$ cat config.mk
export PLATFORM = asap7
export DESIGN_NAME = dsec_host_ctrl_flat
export DESIGN_NICKNAME = d
export VERILOG_FILES = /design/src/rtl/dsec_host_ctrl_if.sv /design/src/rtl/dsec_host_ctrl.sv /design/src/flat_wrapper.sv
export SDC_FILE = /design/constraint.sdc
export NUM_CORES = 1
export LEC_CHECK = 0
export BUFFER_PORTS_ARGS = -buffer_cell BUFx2_ASAP7_75t_R
export CORE_ASPECT_RATIO = 0.6
export CORE_MARGIN = 0.75
export CORE_UTILIZATION = 31
export CORNER = WC
export CTS_CLUSTER_SIZE = 10
export DETAILED_ROUTE_END_ITERATION = 10
export GPL_ROUTABILITY_DRIVEN = 0
export HOLD_SLACK_MARGIN = 10.0
export PLACE_DENSITY = 0.53
export SYNTH_ARGS = -nofsm -noshare
export SYNTH_HDL_FRONTEND = slang
export SYNTH_SLANG_ARGS = --single-unit
export TNS_END_PERCENT = 1
$ cat constraint.sdc
# times in ps, capacitances in fF
create_clock -name clk -period 3640 [get_ports clk]
set_input_delay 910 -clock clk [delete_from_list [all_inputs] [get_ports clk]]
set_output_delay 910 -clock clk [all_outputs]
set_load 2 [all_outputs]
$ cat src/rtl/dsec_host_ctrl_if.sv
// Host <-> dsec bus: key/data presentation toward dsec and result return from dsec.
// The host side uses the master modport; a dsec model or the block itself uses slave.
interface dsec_host_ctrl_if;
    logic [63:0] dsec_data_in;
    logic        dsec_key_config;
    logic        dsec_in_valid;
    logic        dsec_rdy;
    logic [63:0] dsec_data_out;
    logic        dsec_error;
    logic        dsec_out_valid;
    logic        dsec_out_rcvd;

    modport master (
        output dsec_data_in,
        output dsec_key_config,
        output dsec_in_valid,
        output dsec_out_rcvd,
        input  dsec_rdy,
        input  dsec_data_out,
        input  dsec_error,
        input  dsec_out_valid
    );

    modport slave (
        input  dsec_data_in,
        input  dsec_key_config,
        input  dsec_in_valid,
        input  dsec_out_rcvd,
        output dsec_rdy,
        output dsec_data_out,
        output dsec_error,
        output dsec_out_valid
    );
endinterface

$ cat src/rtl/dsec_host_ctrl.sv
// Host controller for dsec: loads the three 3DES keys, streams plaintext words and
// buffers results in a small FIFO. Define DSEC_HOST_ERR_DROP_EN to drop error words.
module dsec_host_ctrl #(
    parameter int FIFO_DEPTH     = 4,
    parameter int TIMEOUT_CYCLES = 1024
) (
    input  logic             clk,
    input  logic             rst,
    input  logic             start_keys,
    input  logic [63:0]      key_a,
    input  logic [63:0]      key_b,
    input  logic [63:0]      key_c,
    input  logic [63:0]      src_data,
    input  logic             src_valid,
    output logic             src_ready,
    dsec_host_ctrl_if.master dsec,
    output logic [63:0]      snk_data,
    output logic             snk_error,
    output logic             snk_valid,
    input  logic             snk_ready,
    output logic             keys_loaded,
    output logic             timeout,
    output logic [7:0]       err_count
);

    localparam int AW = $clog2(FIFO_DEPTH);
    localparam int TW = $clog2(TIMEOUT_CYCLES + 1);
    localparam logic [AW:0]   PTR_ONE   = (AW+1)'(1);
    localparam logic [TW-1:0] STALL_MAX = TW'(TIMEOUT_CYCLES);
    localparam logic [TW-1:0] STALL_HIT = TW'(TIMEOUT_CYCLES - 1);

    typedef enum logic [2:0] {IDLE, KEY1, KEY2, KEY3, STREAM} state_t;

    state_t        state;
    logic [63:0]   hold_data;
    logic          hold_valid;
    logic          key_config_q;
    logic          out_rcvd_q;
    logic          rekey_pending;
    logic [63:0]   key_a_q;
    logic [63:0]   key_b_q;
    logic [63:0]   key_c_q;
    logic [TW-1:0] stall_cnt;

    logic xfer;
    logic src_accept;

    assign xfer       = hold_valid && dsec.dsec_rdy;
    assign src_ready  = (state == STREAM) && !rekey_pending && (!hold_valid || dsec.dsec_rdy);
    assign src_accept = src_valid && src_ready;

    assign dsec.dsec_data_in    = hold_data;
    assign dsec.dsec_in_valid   = hold_valid;
    assign dsec.dsec_key_config = key_config_q;
    assign dsec.dsec_out_rcvd   = out_rcvd_q;

    // Input side: key sequencing, data streaming and the stall watchdog.
    // A re-key request in STREAM waits for the pending data word to leave first.
    always_ff @(posedge clk or posedge rst) begin
        if (rst) begin
            state         <= IDLE;
            hold_data     <= '0;
            hold_valid    <= 1'b0;
            key_config_q  <= 1'b0;
            rekey_pending <= 1'b0;
            key_a_q       <= '0;
            key_b_q       <= '0;
            key_c_q       <= '0;
            keys_loaded   <= 1'b0;
            timeout       <= 1'b0;
            stall_cnt     <= '0;
        end else begin
            case (state)
                IDLE: begin
                    if (start_keys) begin
                        key_a_q      <= key_a;
                        key_b_q      <= key_b;
                        key_c_q      <= key_c;
                        hold_data    <= key_a;
                        hold_valid   <= 1'b1;
                        key_config_q <= 1'b1;
                        state        <= KEY1;
                    end
                end
                KEY1: begin
                    if (xfer) begin
                        hold_data <= key_b_q;
                        state     <= KEY2;
                    end
                end
                KEY2: begin
                    if (xfer) begin
                        hold_data <= key_c_q;
                        state     <= KEY3;
                    end
                end
                KEY3: begin
                    if (xfer) begin
                        hold_valid   <= 1'b0;
                        key_config_q <= 1'b0;
                        keys_loaded  <= 1'b1;
                        state        <= STREAM;
                    end
                end
                STREAM: begin
                    if (rekey_pending) begin
                        if (!hold_valid || xfer) begin
                            hold_data     <= key_a_q;
                            hold_valid    <= 1'b1;
                            key_config_q  <= 1'b1;
                            rekey_pending <= 1'b0;
                            state         <= KEY1;
                        end
                    end else begin
                        if (src_accept) begin
                            hold_data  <= src_data;
                            hold_valid <= 1'b1;
                        end else if (xfer) begin
                            hold_valid <= 1'b0;
                        end
                        if (start_keys) begin
                            key_a_q       <= key_a;
                            key_b_q       <= key_b;
                            key_c_q       <= key_c;
                            rekey_pending <= 1'b1;
                            keys_loaded   <= 1'b0;
                        end
                    end
                end
                default: state <= IDLE;
            endcase

            if (!hold_valid || dsec.dsec_rdy) begin
                stall_cnt <= '0;
            end else begin
                if (stall_cnt != STALL_MAX) stall_cnt <= stall_cnt + TW'(1);
                if (stall_cnt == STALL_HIT) timeout <= 1'b1;
            end

            if (state == STREAM && !rekey_pending && start_keys) begin
                timeout   <= 1'b0;
                stall_cnt <= '0;
            end
        end
    end

    // Result capture: the acknowledge cycle itself blocks capture, so dsec sees
    // exactly one out_rcvd pulse per result and throughput tops out at one per 2 cycles.
    logic [AW:0] wptr;
    logic [AW:0] rptr;
    logic        fifo_full;
    logic        fifo_empty;
    logic        cap_ok;
    logic        push;
    logic        pop;

    assign fifo_empty = (wptr == rptr);
    assign fifo_full  = (wptr[AW] != rptr[AW]) && (wptr[AW-1:0] == rptr[AW-1:0]);
    assign pop        = !fifo_empty && snk_ready;

`ifdef DSEC_HOST_ERR_DROP_EN
    logic [63:0] mem [FIFO_DEPTH];
    logic [63:0] head;
    logic [63:0] wdata;

    assign cap_ok    = dsec.dsec_out_valid && !out_rcvd_q && (dsec.dsec_error || !fifo_full);
    assign push      = cap_ok && !dsec.dsec_error;
    assign wdata     = dsec.dsec_data_out;
    assign head      = mem[rptr[AW-1:0]];
    assign snk_data  = fifo_empty ? 64'd0 : head;
    assign snk_error = 1'b0;
`else
    logic [64:0] mem [FIFO_DEPTH];
    logic [64:0] head;
    logic [64:0] wdata;

    assign cap_ok    = dsec.dsec_out_valid && !out_rcvd_q && !fifo_full;
    assign push      = cap_ok;
    assign wdata     = {dsec.dsec_error, dsec.dsec_data_out};
    assign head      = mem[rptr[AW-1:0]];
    assign snk_data  = fifo_empty ? 64'd0 : head[63:0];
    assign snk_error = fifo_empty ? 1'b0 : head[64];
`endif

    assign snk_valid = !fifo_empty;

    always_ff @(posedge clk) begin
        if (push) mem[wptr[AW-1:0]] <= wdata;
    end

    // Pointers carry one extra wrap bit so full and empty are distinguishable.
    always_ff @(posedge clk or posedge rst) begin
        if (rst) begin
            wptr       <= '0;
            rptr       <= '0;
            out_rcvd_q <= 1'b0;
            err_count  <= '0;
        end else begin
            out_rcvd_q <= cap_ok;
            if (push) wptr <= wptr + PTR_ONE;
            if (pop)  rptr <= rptr + PTR_ONE;
            if (cap_ok && dsec.dsec_error && err_count != 8'hFF)
                err_count <= err_count + 8'd1;
        end
    end

endmodule
$ cat src/flat_wrapper.sv
// flat-port wrapper written by rule: the top's interface ports become plain ports
module dsec_host_ctrl_flat 
#(
    parameter int FIFO_DEPTH     = 4,
    parameter int TIMEOUT_CYCLES = 1024
)
  (clk, rst, start_keys, key_a, key_b, key_c, src_data, src_valid, src_ready, snk_data, snk_error, snk_valid, snk_ready, keys_loaded, timeout, err_count, dsec_dsec_data_in, dsec_dsec_key_config, dsec_dsec_in_valid, dsec_dsec_out_rcvd, dsec_dsec_rdy, dsec_dsec_data_out, dsec_dsec_error, dsec_dsec_out_valid);
  dsec_host_ctrl_if dsec_i ();
  input  logic clk;
  input  logic rst;
  input  logic start_keys;
  input  logic [63:0] key_a;
  input  logic [63:0] key_b;
  input  logic [63:0] key_c;
  input  logic [63:0] src_data;
  input  logic src_valid;
  output logic src_ready;
  output logic [63:0] snk_data;
  output logic snk_error;
  output logic snk_valid;
  input  logic snk_ready;
  output logic keys_loaded;
  output logic timeout;
  output logic [7:0] err_count;
  output wire logic [$bits(dsec_i.dsec_data_in)-1:0] dsec_dsec_data_in;
  output wire logic [$bits(dsec_i.dsec_key_config)-1:0] dsec_dsec_key_config;
  output wire logic [$bits(dsec_i.dsec_in_valid)-1:0] dsec_dsec_in_valid;
  output wire logic [$bits(dsec_i.dsec_out_rcvd)-1:0] dsec_dsec_out_rcvd;
  input wire logic [$bits(dsec_i.dsec_rdy)-1:0] dsec_dsec_rdy;
  input wire logic [$bits(dsec_i.dsec_data_out)-1:0] dsec_dsec_data_out;
  input wire logic [$bits(dsec_i.dsec_error)-1:0] dsec_dsec_error;
  input wire logic [$bits(dsec_i.dsec_out_valid)-1:0] dsec_dsec_out_valid;
  assign dsec_dsec_data_in = dsec_i.dsec_data_in;
  assign dsec_dsec_key_config = dsec_i.dsec_key_config;
  assign dsec_dsec_in_valid = dsec_i.dsec_in_valid;
  assign dsec_dsec_out_rcvd = dsec_i.dsec_out_rcvd;
  assign dsec_i.dsec_rdy = dsec_dsec_rdy;
  assign dsec_i.dsec_data_out = dsec_dsec_data_out;
  assign dsec_i.dsec_error = dsec_dsec_error;
  assign dsec_i.dsec_out_valid = dsec_dsec_out_valid;
  dsec_host_ctrl #(.FIFO_DEPTH(FIFO_DEPTH), .TIMEOUT_CYCLES(TIMEOUT_CYCLES)) u_core (.clk(clk), .rst(rst), .start_keys(start_keys), .key_a(key_a), .key_b(key_b), .key_c(key_c), .src_data(src_data), .src_valid(src_valid), .src_ready(src_ready), .dsec(dsec_i), .snk_data(snk_data), .snk_error(snk_error), .snk_valid(snk_valid), .snk_ready(snk_ready), .keys_loaded(keys_loaded), .timeout(timeout), .err_count(err_count));
endmodule
### Word level (Yosys, flattened, before mapping)

Memories as Yosys holds them, arrays and structs flattened.
Index checks and enable logic that the tools add are counted.

* muxes and demuxes: 49
* reductions and logical operators: 32
* eq/ne operators: 21
* add/sub/neg operators: 4

Operator list (number)
* $mux W64: 13
* $pmux W64 S2: 3
* $pmux W64 S4: 1
* $mux W11: 3
* $mux W1: 19
* $mux W3: 6
* $pmux W3 S5: 1
* $reduce_and A6 Y1: 2
* $add A11 B1 Y11 const B: 1
* $eq A11 B10 Y1 const B: 1
* $logic_and A1 B1 Y1: 11
* $ne A11 B11 Y1 const B: 1
* $ne A2 B2 Y1 const B: 5
* $add A8 B1 Y8 const B: 1
* $ne A2 B1 Y1 const B: 4
* $ne A8 B8 Y1 const B: 1
* $add A3 B1 Y3 const B: 2
* $eq A3 B2 Y1 const B: 2
* $pmux W1 S3: 2
* $reduce_bool A2 Y1: 3
* $reduce_bool A3 Y1: 2
* $logic_not A1 Y1: 5
* $reduce_and A5 Y1: 1
* $reduce_and A2 Y1: 2
* 13 further kinds: 14

* memory bits (writable): 260
* input port bits: 328
* memories kept: 1
* flip-flop bits (word level): 290
* output and inout port bits: 144

Memories
* u_core.mem: depth 4, bits a word 65, rd ports 1, clocked after Yosys merged registers in 0, write ports 1, line dsec_host_ctrl.sv:173 `logic [64:0] mem [FIFO_DEPTH];`

### Logic depth before layout (Yosys ltp)

Gate-level depths: netlist of run 1.

* depth after elaboration: 7
* depth in mapped cells: 9

### Worst setup path before layout of run 1

No wires, ideal clock.

* path type: input to output
* start point: input dsec_dsec_rdy
* end point: output src_ready
* arrival: 1032.1 ps
* buffers on the path: 1
* data required time: 2730.0 ps
* stages on the path: 4
* slack: 1697.9 ps
* cells stage by stage: BUFx2 NOR2x1 INVx1 AND2x2

* word-level cells in the longest chain between the ends: 2

RTL lines
* from (decl): line flat_wrapper.sv:29 `input wire logic [$bits(dsec_i.dsec_rdy)-1:0] dsec_dsec_rdy;`
* $logic_or A1 B1 Y1: line dsec_host_ctrl.sv:49 `assign src_ready = (state == STREAM) && !rekey_pending && (!hold_valid || dsec.dsec_rdy);`
* $logic_and A1 B1 Y1: line dsec_host_ctrl.sv:49
* to (decl): line flat_wrapper.sv:17 `output logic src_ready;`

Every way passes these cells.

### Worst setup path after layout of run 1

Same ends and word-level chain as after synthesis.

==> results of run 1 <==
==> power breakdown <==
group | internal [W] | total, W | switching (W)
combinational | 0.000229 | 0.000425 | 0.000194
sequential | 0.000263 | 0.000312 | 0.0000473
clock | 0.000131 | 0.000190 | 0.0000584
total | 0.000623 | 0.000928 | 0.000300
==> how the worst min path moves through the flow <==
| stage | from | end | slack (ps) |
|---|---|---|---|
| 2_1_floorplan | u_core.err_count[7]$_DFFE_PP0P_ | u_core.err_count[7]$_DFFE_PP0P_ | 83 |
| 3_3_place_gp | u_core.keys_loaded$_DFFE_PP0P_ | u_core.keys_loaded$_DFFE_PP0P_ | 88 |
| 3_5_place_dp | u_core.err_count[7]$_DFFE_PP0P_ | u_core.err_count[7]$_DFFE_PP0P_ | 89 |
| 4_1_cts | u_core.err_count[7]$_DFFE_PP0P_ | u_core.err_count[7]$_DFFE_PP0P_ | 90 |
| 5_1_grt | u_core.keys_loaded$_DFFE_PP0P_ | u_core.keys_loaded$_DFFE_PP0P_ | 92 |
| 6_report | u_core.err_count[7]$_DFFE_PP0P_ | u_core.err_count[7]$_DFFE_PP0P_ | 88 |
==> layout by cell type, fill, tap and decap left out, types with 3 or more instances in the layout <==
cell / count
AND3x4: 3
BUFx5: 21
NOR2x1: 269
DFFHQNx1: 260
AND3x1: 14
OA211x2: 132
AO222x2: 64
AND2x2: 19
OR4x1: 3
OR3x1: 7
OAI21x1: 6
AO21x1: 330
BUFx2: 489
OR5x1: 3
BUFx16f: 5
TIEHIx1: 290
NAND2x1: 333
DFFASRHQNx1: 290
INVx1: 409
XNOR2x2: 15
BUFx6f: 4
BUFx24: 56
OA21x2: 322
AO221x1: 64
==> logic make-up (layout without fill, tap and decap cells) <==
kind of cell	after synthesis	in the layout
compound gates	929	929
buf+inv	623	990
flops	550	550
xor+xnor	18	18
simple gates	661	661
other cells	1	290
==> state kept, by name, summed over array words and instances (netlist names), 3 cells and up <==
signal,flops
u_core.err_count,8
u_core.dsec.dsec_data_in,64
u_core.stall_cnt,11
u_core.key_b_q,64
u_core.rptr,3
u_core.wptr,3
u_core.key_c_q,64
u_core.key_a_q,64
u_core.state,3
u_core.mem,260
==> worst reg2reg max path, stage delays in order (launching register included) <==
cell and delay, ps:
DFFASRHQNx1 152, INVx1 68, AND3x1 52, BUFx5 82
OR3x2 159, BUFx5 135, BUFx5 193, OA21x2 108
==> metal layers <==
layer | up-vias | global-route usage, % | part of all wire [%]
M4 | 545 | 3.695 | 9.3
M1 | 10174 | - | -
M6 | 0 | 0.08630 | 0.11
M3 | 1246 | 14.74 | 41
M2 | 14631 | 20.16 | 41
M5 | 10 | 4.328 | 8.4
M7 | - | 0 | 0
==> layout make-up <==
cell class | instances | area, µm² | share of cell area, %
sequential | 550 | 185.7 | 41.16
tie | 290 | 12.68 | 2.811
multi-input combinational | 1608 | 161.6 | 35.81
inverter | 412 | 18.11 | 4.013
timing repair buffer | 505 | 38.04 | 8.430
clock buffer | 71 | 26.83 | 5.945
clock inverter | 2 | 0.9331 | 0.2068
tap | 251 | 7.319 | 1.622
==> through the flow <==
stage | util, % | setup slack (ps) | power, W | instance area, µm²
finish | 36.84 | 1651 | 0.0009277 | 451.2
global route | 36.84 | 1642 | 0.0009669 | 451.2
CTS | 36.84 | 1649 | 0.0009345 | 451.2
detailed placement | 34.58 | 1649 | 0.0007429 | 423.5
global placement | 34.58 | 1652 | 0.0007425 | 423.5
floorplan | - | 1317 | 0.0006701 | 396.3
==> results.sh, run 1 <==
export IMPL_final_max_slew_viol_count=0
export IMPL_synth_area_top_cells="DFFASRHQNx1 29%, DFFHQNx1 20%, OA21x2 8.6%"
export IMPL_ys_flop_type="DFFASRHQNx1"
export IMPL_dieArea_mm2=0.001349
export IMPL_totalWireLength_um=9865
export IMPL_cp_arrival_ps=1079
export IMPL_worstPathCellList="BUFx2 > NOR2x1 > INVx1 > AND2x2 > BUFx2"
export IMPL_grt_first_pass_wirelength_um=14460
export IMPL_grt_pass1_vias=23708
export IMPL_synthSimpleGateAreaFrac_pct=15.26
export IMPL_fin_crit_ps=1989
export IMPL_async_reset_ff_share_pct=52.73
export IMPL_worstSkewPairLatency_ps=132
export IMPL_initial_core_util_pct=31.32
export IMPL_vias=26606
export IMPL_critPathLaunchType="input port"
export IMPL_routed_via_density=7.212
export IMPL_wl_m4_um=920
export IMPL_finalSetupViolations=0
export IMPL_final_cells=3689
export IMPL_first_iter_violations=738
export IMPL_vdd_drop_max_mv=0.8463
export IMPL_r2r_cells=7
export IMPL_rsz0062_at_grt="false"
export IMPL_cp_top_family="buffers and inverters"
export IMPL_die_x_um=46.91
export IMPL_cts_tree="done"
export IMPL_synthTopCellsByCount="411 x INVx1, 333 x NAND2x1, 331 x AO21x1, 322 x OA21x2, 290 x DFFASRHQNx1"
export IMPL_ant_nets=0
export IMPL_firstDrtPassIters=4
export IMPL_clk_path_buf_depth=3
export IMPL_cpMostUsedCell="BUFx2"
export IMPL_regToRegSetupSlack_ps=2653
export IMPL_fmax_mhz=502.7
export IMPL_grt_ovfl_total=0
export IMPL_nNetsFinal=3755
export IMPL_syn_avg_cell_area_um2=0.1379
export IMPL_yosysSeqAreaShare_pct=48.42
export IMPL_rows=100
export IMPL_synthXorXnorAreaFrac_pct=0.7563
export IMPL_path_class="input port to output port"
export IMPL_crit_start="dsec_dsec_rdy"
export IMPL_tightest_slew_ps=280.6
export IMPL_path_clk_slew_ps=17
export IMPL_grt_util_all_layers_pct=8.618
export IMPL_fp_dieH_um=28.75
export IMPL_m2_length_um=4066
export IMPL_cts_resized=0
export IMPL_maxCapViolations=0
export IMPL_leakagePower_nw=4509
export IMPL_endpoint_kind="output port"
export IMPL_cp_data_required_time_ps=2730
export IMPL_r2r_start="u_core.state[2]$_DFFE_PP0P_"
export IMPL_yosys_warnings=1
export IMPL_synth_compound_area_share_pct=26.09
export IMPL_status="finished clean"
export IMPL_synth_cell_type_count=39
export IMPL_port_buffers=471
export IMPL_nFillCells=5915
export IMPL_whs_ps=88.35
export IMPL_slew_headroom_pct=12.30
export IMPL_cts_root_buf="BUFx16f"
export IMPL_min_path_type="flip-flop to flip-flop"
export IMPL_synth_comb_area_leader="compound AO/OA/AOI/OAI gates"
export IMPL_cts_buffers=60
export IMPL_endpoint="src_ready"
export IMPL_synth_top_area_cell="DFFASRHQNx1"
export IMPL_powerDensity_mw_per_mm2=2056
export IMPL_skew_ps=14.27
export IMPL_cp_num_cells=5
export IMPL_netlist_area_um2=383.6
export IMPL_layout_drive_gt1_share_pct=33.33
export IMPL_ys_ff_latch=550
export IMPL_dp_cells=3616
export IMPL_synth_top_area_share_pct=28.66
export IMPL_grt_max_degree=95
export IMPL_area_growth_pct=17.62
export IMPL_hold_viol=0
export IMPL_min_period_over_period_pct=54.65
export IMPL_wl_m3_um=4042
export IMPL_h_tree_depth=2
export IMPL_max_stage_delay_ps=38
export IMPL_r2r_end="u_core.key_b_q[36]$_DFFE_PP0P_"
export IMPL_holdBufCountCts=0
export IMPL_cpMaxStageDelayCell="BUFx2"
export IMPL_setup_tns_ps=0
export IMPL_crit_buf_inv=3
export IMPL_postSynthCellCount=2782
export IMPL_whs_path_depth=1
export IMPL_synth_adder_area_share_pct=0
export IMPL_drc_errors=0
export IMPL_cp_max_fo=7
export IMPL_yosysMostFrequentCell="INVx1"
export IMPL_ioPinCount=472
export IMPL_antenna_cells=0
export IMPL_core_mm2=0.001225
export IMPL_hpwlAfterDp_um=6614
export IMPL_avgRoutedWirePerCell_um=2.674
export IMPL_cts_sinks=550
export IMPL_cts_setup_buffers=0
Power figures use the tool's default switching activity.
==> run 2: changes to the inputs <==
--- a/config.mk
+++ b/config.mk
@@ -14,7 +14,7 @@
 export DETAILED_ROUTE_END_ITERATION = 10
 export GPL_ROUTABILITY_DRIVEN = 0
 export HOLD_SLACK_MARGIN = 10.0
-export PLACE_DENSITY = 0.53
+export PLACE_DENSITY = 0.54
 export SYNTH_ARGS = -nofsm -noshare
 export SYNTH_HDL_FRONTEND = slang
 export SYNTH_SLANG_ARGS = --single-unit
==> constraint.sdc (replaced) <==
# times in ps, capacitances in fF
create_clock -name clk -period 1640 [get_ports clk]
set_input_delay 410 -clock clk [delete_from_list [all_inputs] [get_ports clk]]
set_output_delay 410 -clock clk [all_outputs]
set_load 2 [all_outputs]
==> run 2 against run 1 <==
Largest power group unchanged. Critical endpoint is now snk_data[31]. Wire length down 0.31%. Worst hold slack worse by 2.6 ps. Global-route usage about the same. Total power up 120%. Non-clock buffer count unchanged. Critical path type is now flip-flop to output port. Core utilization about the same. Sequential share of layout area about the same. Register-to-register slack worse by 1800 ps. Count of clock-buffer cells in the layout up 7.
==> results.sh, run 2 (same netlist as run 1, synthesis figures left out) <==
export IMPL_cts_root_buf="BUFx16f"
export IMPL_finalPower_w=0.002052
export IMPL_die_x_um=46.91
export IMPL_rsz0062_at_grt="false"
export IMPL_area_growth_pct=17.65
export IMPL_grt_pass1_vias=23968
export IMPL_ioPinCount=472
export IMPL_slew_headroom_pct=10.13
export IMPL_antenna_cells=0
export IMPL_largest_reg_flops=260
export IMPL_nNetsFinal=3755
export IMPL_cts_buffers=60
export IMPL_core_mm2=0.001225
export IMPL_avgRoutedWirePerCell_um=2.661
export IMPL_hold_viol=0
export IMPL_final_common_cell="BUFx2"
export IMPL_clk_path_buf_depth=3
export IMPL_endpoint_kind="output port"
export IMPL_fin_crit_ps=1115
export IMPL_worstSkewPairLatency_ps=131
export IMPL_skew_ps=18.16
export IMPL_grt_util_all_layers_pct=8.600
export IMPL_fmax_mhz=897.0
export IMPL_drc_errors=0
export IMPL_routed_via_density=7.282
export IMPL_leakagePower_nw=4514
export IMPL_cts_tree="done"
export IMPL_wl_m3_um=4054
export IMPL_min_period_over_period_pct=67.98
export IMPL_status="finished clean"
export IMPL_firstDrtPassIters=4
export IMPL_holdBufCountCts=0
export IMPL_grt_max_degree=88
export IMPL_m2_length_um=3949
export IMPL_utilization_pct=36.85
export IMPL_grt_ovfl_total=0
export IMPL_first_iter_violations=696
export IMPL_cp_max_fo=85
export IMPL_path_clk_slew_ps=17
export IMPL_min_path_type="flip-flop to flip-flop"
export IMPL_vias=26907
export IMPL_fp_dieH_um=28.75
export IMPL_cp_data_required_time_ps=1230
export IMPL_totalWireLength_um=9834
export IMPL_path_class="flip-flop to output port"
export IMPL_dieArea_mm2=0.001349
export IMPL_mostFrequentLayoutCells="493 x BUFx2, 409 x INVx1, 333 x NAND2x1"
export IMPL_finalSetupViolations=0
export IMPL_nFillCells=5858
export IMPL_wl_m4_um=971
export IMPL_tightest_slew_ps=287.6
export IMPL_powerDensity_mw_per_mm2=4547
export IMPL_critPathLaunchType="flip-flop"
export IMPL_h_tree_depth=2
export IMPL_setup_tns_ps=0
export IMPL_cts_sinks=550
export IMPL_hpwlAfterDp_um=6509
export IMPL_rows=100
export IMPL_final_max_slew_viol_count=0
export IMPL_ant_nets=0
export IMPL_whs_ps=85.72
export IMPL_port_buffers=471
export IMPL_layout_drive_gt1_share_pct=33.45
export IMPL_cts_resized=0
export IMPL_grt_first_pass_wirelength_um=14460
export IMPL_initial_core_util_pct=31.32
export IMPL_maxCapViolations=0
export IMPL_cp_arrival_ps=705
export IMPL_cts_setup_buffers=0
export IMPL_vdd_drop_max_mv=2.125
[run 2: cell count changes in the layout (fill, tap and decap cells not counted), sizes merged]
cell     previous run  this run
BUF               576       583
CKINVDC             2         1
[run 2: path summary, 6_finish.rpt]
kind / start / endpoint / slack [ps] / cells past startpoint
min in group asynchronous: rst / u_core.wptr[2]$_DFFE_PP0P_ / 315 / 2
worst min register to register: u_core.err_count[7]$_DFFE_PP0P_ / u_core.err_count[7]$_DFFE_PP0P_ / 86 / 1
max in group asynchronous: rst / u_core.state[0]$_DFFE_PP0P_ / 949 / 4
worst min-delay path: u_core.err_count[7]$_DFFE_PP0P_ / u_core.err_count[7]$_DFFE_PP0P_ / 86 / 1
worst max register to register: u_core.state[2]$_DFFE_PP0P_ / u_core.key_a_q[10]$_DFFE_PP0P_ / 881 / 6
worst max-delay path: u_core.rptr[1]$_DFFE_PP0P_ / snk_data[31] / 525 / 6
[run 2: final cells by class]
cell class / instances / area, µm² / share of cell area [%]
Inverter: 412 / 18.14 / 4.019
Clock buffer: 78 / 27.34 / 6.057
Sequential cell: 550 / 185.7 / 41.16
Tap cell: 251 / 7.319 / 1.622
Multi-Input combinational cell: 1608 / 161.6 / 35.80
Tie cell: 290 / 12.68 / 2.811
Timing Repair Buffer: 505 / 38.08 / 8.438
Clock inverter: 1 / 0.4374 / 0.09691
[run 2: layer usage]
| metal | vias up | track usage [%] | share of wire (%) |
|---|---|---|---|
| M2 | 14787 | 19.99 | 40 |
| M1 | 10180 | - | - |
| M4 | 534 | 3.639 | 9.9 |
| M6 | 2 | 0.06359 | 0.081 |
| M5 | 10 | 4.340 | 8.7 |
| M3 | 1394 | 14.85 | 41 |
| M7 | - | 0 | 0 |
[run 2: worst max-delay path, cell delays in order, from the launching register on]
cell and delay, ps:
DFFASRHQNx1 90, BUFx5 99, BUFx6f 107, NAND2x1 29, OA211x2 63, OA21x2 40
BUFx2 36
[run 2: where the power goes]
part           total (W)  leakage [nW]  switching (W)  internal, W
Sequential      0.000691          1560       0.000105     0.000584
Combinational   0.000940          2350       0.000429     0.000509
Clock           0.000422           612       0.000127     0.000294
Total            0.00205          4510       0.000661      0.00139
[run 2: stage by stage]
stage | cells | cell area [µm²] | setup WS (ps)
after global placement | 3616 | 423.5 | 647.4
after global routing | 3695 | 451.3 | 512.9
after detailed placement | 3616 | 423.5 | 645.4
after CTS | 3695 | 451.3 | 549.2
final | 3695 | 451.3 | 525.1
after floorplan | 3071 | 396.3 | 537.1
==> run 3: changes to the inputs <==
==> constraint.sdc (replaced) <==
# times in ps, capacitances in fF
create_clock -name clk -period 1010 [get_ports clk]
set_input_delay 252.5 -clock clk [delete_from_list [all_inputs] [get_ports clk]]
set_output_delay 252.5 -clock clk [all_outputs]
set_load 2 [all_outputs]
==> run 3 against run 2 <==
Register-to-register slack got worse by 570 ps. Via count fell by 0.58%. Count of clock-buffer cells in the layout fell by 2. Core utilization rose by 0.064 points. Non-clock buffer count rose by 11. Wire length rose by 0.91%. Critical path depth did not move. Sequential power rose by 62%. Total power rose by 62%. Final cell count rose by 0.24%. Clock skew fell by 4.1 ps. Largest cell class unchanged. Largest power group unchanged.
==> results.sh, run 3 (same netlist as run 1, synthesis figures left out) <==
export IMPL_status="finished clean"
export IMPL_grt_max_degree=85
export IMPL_cts_root_buf="BUFx16f"
export IMPL_ant_nets=0
export IMPL_area_growth_pct=17.85
export IMPL_maxCapViolations=0
export IMPL_min_period_over_period_pct=94.84
export IMPL_initial_core_util_pct=31.32
export IMPL_tightest_slew_ps=281.1
export IMPL_cp_data_required_time_ps=758
export IMPL_endpoint_kind="output port"
export IMPL_first_iter_violations=671
export IMPL_fin_crit_ps=957.9
export IMPL_setup_tns_ps=0
export IMPL_cts_sinks=550
export IMPL_grt_ovfl_total=0
export IMPL_rows=100
export IMPL_min_path_type="flip-flop to flip-flop"
export IMPL_path_class="flip-flop to output port"
export IMPL_nNetsFinal=3766
export IMPL_largest_reg_flops=260
export IMPL_vias=26751
export IMPL_ioPinCount=472
export IMPL_cpMostUsedCell="BUFx2"
export IMPL_setup_ws_ps=52.15
export IMPL_final_common_cell="BUFx2"
export IMPL_worstPathCellList="BUFx6f > BUFx2 > NAND2x1 > OA211x2 > OA21x2 > BUFx2"
export IMPL_skew_ps=14.05
export IMPL_dieArea_mm2=0.001349
export IMPL_totalWireLength_um=9923
export IMPL_cpMaxStageDelayCell="BUFx2"
export IMPL_drc_errors=0
export IMPL_worstSkewPairLatency_ps=129
export IMPL_h_tree_depth=2
export IMPL_preCtsSetupSlack_ps=201.3
export IMPL_powerDensity_mw_per_mm2=7366
export IMPL_fmax_mhz=1044
export IMPL_hold_viol=0
export IMPL_port_buffers=471
export IMPL_finalPower_w=0.003330
export IMPL_rsz0062_at_grt="false"
export IMPL_avgRoutedWirePerCell_um=2.679
export IMPL_grt_pass1_vias=24147
export IMPL_cp_max_fo=84
export IMPL_cts_tree="done"
export IMPL_routed_via_density=7.222
export IMPL_grt_first_pass_wirelength_um=14560
export IMPL_cts_setup_buffers=0
export IMPL_cp_top_family="buffers and inverters"
export IMPL_cts_resized=0
export IMPL_antenna_cells=0
export IMPL_cp_arrival_ps=705
export IMPL_cts_buffers=60
export IMPL_mostFrequentLayoutCells="501 x BUFx2, 409 x INVx1, 333 x NAND2x1"
export IMPL_dp_cells=3627
export IMPL_die_x_um=46.91
export IMPL_clk_path_buf_depth=3
export IMPL_crit_buf_inv=3
export IMPL_fp_dieH_um=28.75
export IMPL_path_clk_slew_ps=17
export IMPL_core_mm2=0.001225
export IMPL_holdBufCountCts=0
export IMPL_final_cells=3704
export IMPL_max_stage_delay_ps=156
export IMPL_vdd_drop_max_mv=3.065
export IMPL_slew_headroom_pct=12.14
export IMPL_firstDrtPassIters=4
export IMPL_finalInstanceArea_um2=452.1
export IMPL_place_area_um2=424.5
export IMPL_finalSetupViolations=0
export IMPL_layout_drive_gt1_share_pct=33.62
export IMPL_critPathLaunchType="flip-flop"
export IMPL_hpwlAfterDp_um=6761
export IMPL_leakagePower_nw=4537
export IMPL_final_max_slew_viol_count=0
export IMPL_grt_util_all_layers_pct=8.650
==> run 3: cell count changes in the layout (fill, tap and decap cells not counted), sizes merged <==
cell  change
BUF       +9
==> run 3: cell type report <==
cell class / count / area (µm²)
Tie cell: 290 / 12.68
Sequential cell: 550 / 185.7
Multi-Input combinational cell: 1608 / 161.6
Timing Repair Buffer: 516 / 39.02
Clock inverter: 1 / 0.4374
Inverter: 412 / 18.14
Fill cell: 5930 / 772.6
Clock buffer: 76 / 27.19
Tap cell: 251 / 7.319
==> run 3: worst paths after layout <==
kind	start	end	slack, ps	cells after the start
worst max-delay path	u_core.rptr[1]$_DFFE_PP0P_	snk_data[23]	52	6
worst min-delay path	u_core.err_count[7]$_DFFE_PP0P_	u_core.err_count[7]$_DFFE_PP0P_	86	1
worst max register to register	u_core.state[2]$_DFFE_PP0P_	u_core.dsec.dsec_data_in[58]$_DFFE_PP0P_	308	6
worst min register to register	u_core.err_count[7]$_DFFE_PP0P_	u_core.err_count[7]$_DFFE_PP0P_	86	1
max in group asynchronous	rst	u_core.dsec.dsec_data_in[52]$_DFFE_PP0P_	586	3
min in group asynchronous	rst	u_core.dsec.dsec_data_in[13]$_DFFE_PP0P_	174	2
==> run 3: per-layer routing <==
metal / wire length [µm] / vias to the layer above / global-route usage [%]
M1: - / 10200 / -
M2: 4027 / 14769 / 19.97
M3: 4158 / 1252 / 15.23
M4: 892 / 510 / 3.501
M5: 814 / 20 / 4.177
M6: 30 / 0 / 0.2362
M7: 0 / - / 0
==> run 3: worst register-to-register path: stages (launching register included) <==
cell	delay [ps]
DFFASRHQNx1	150
INVx1	70
OA211x2	85
AO211x2	68
NAND2x1	83
BUFx5	123
OA21x2	88
==> run 3: power by group <==
group	switching, W	internal (W)	total, W
clock network	0.000205	0.000475	0.000681
logic	0.000699	0.000826	0.00153
registers	0.000172	0.000949	0.00112
==> run 3: stage by stage <==
step / hold WS, ps / utilization, %
after floorplan: 82.54 / -
after global placement: 85.97 / 34.66
after detailed placement: 86.13 / 34.66
after CTS: 86.29 / 36.92
after global routing: 92.11 / 36.92
final: 85.53 / 36.92
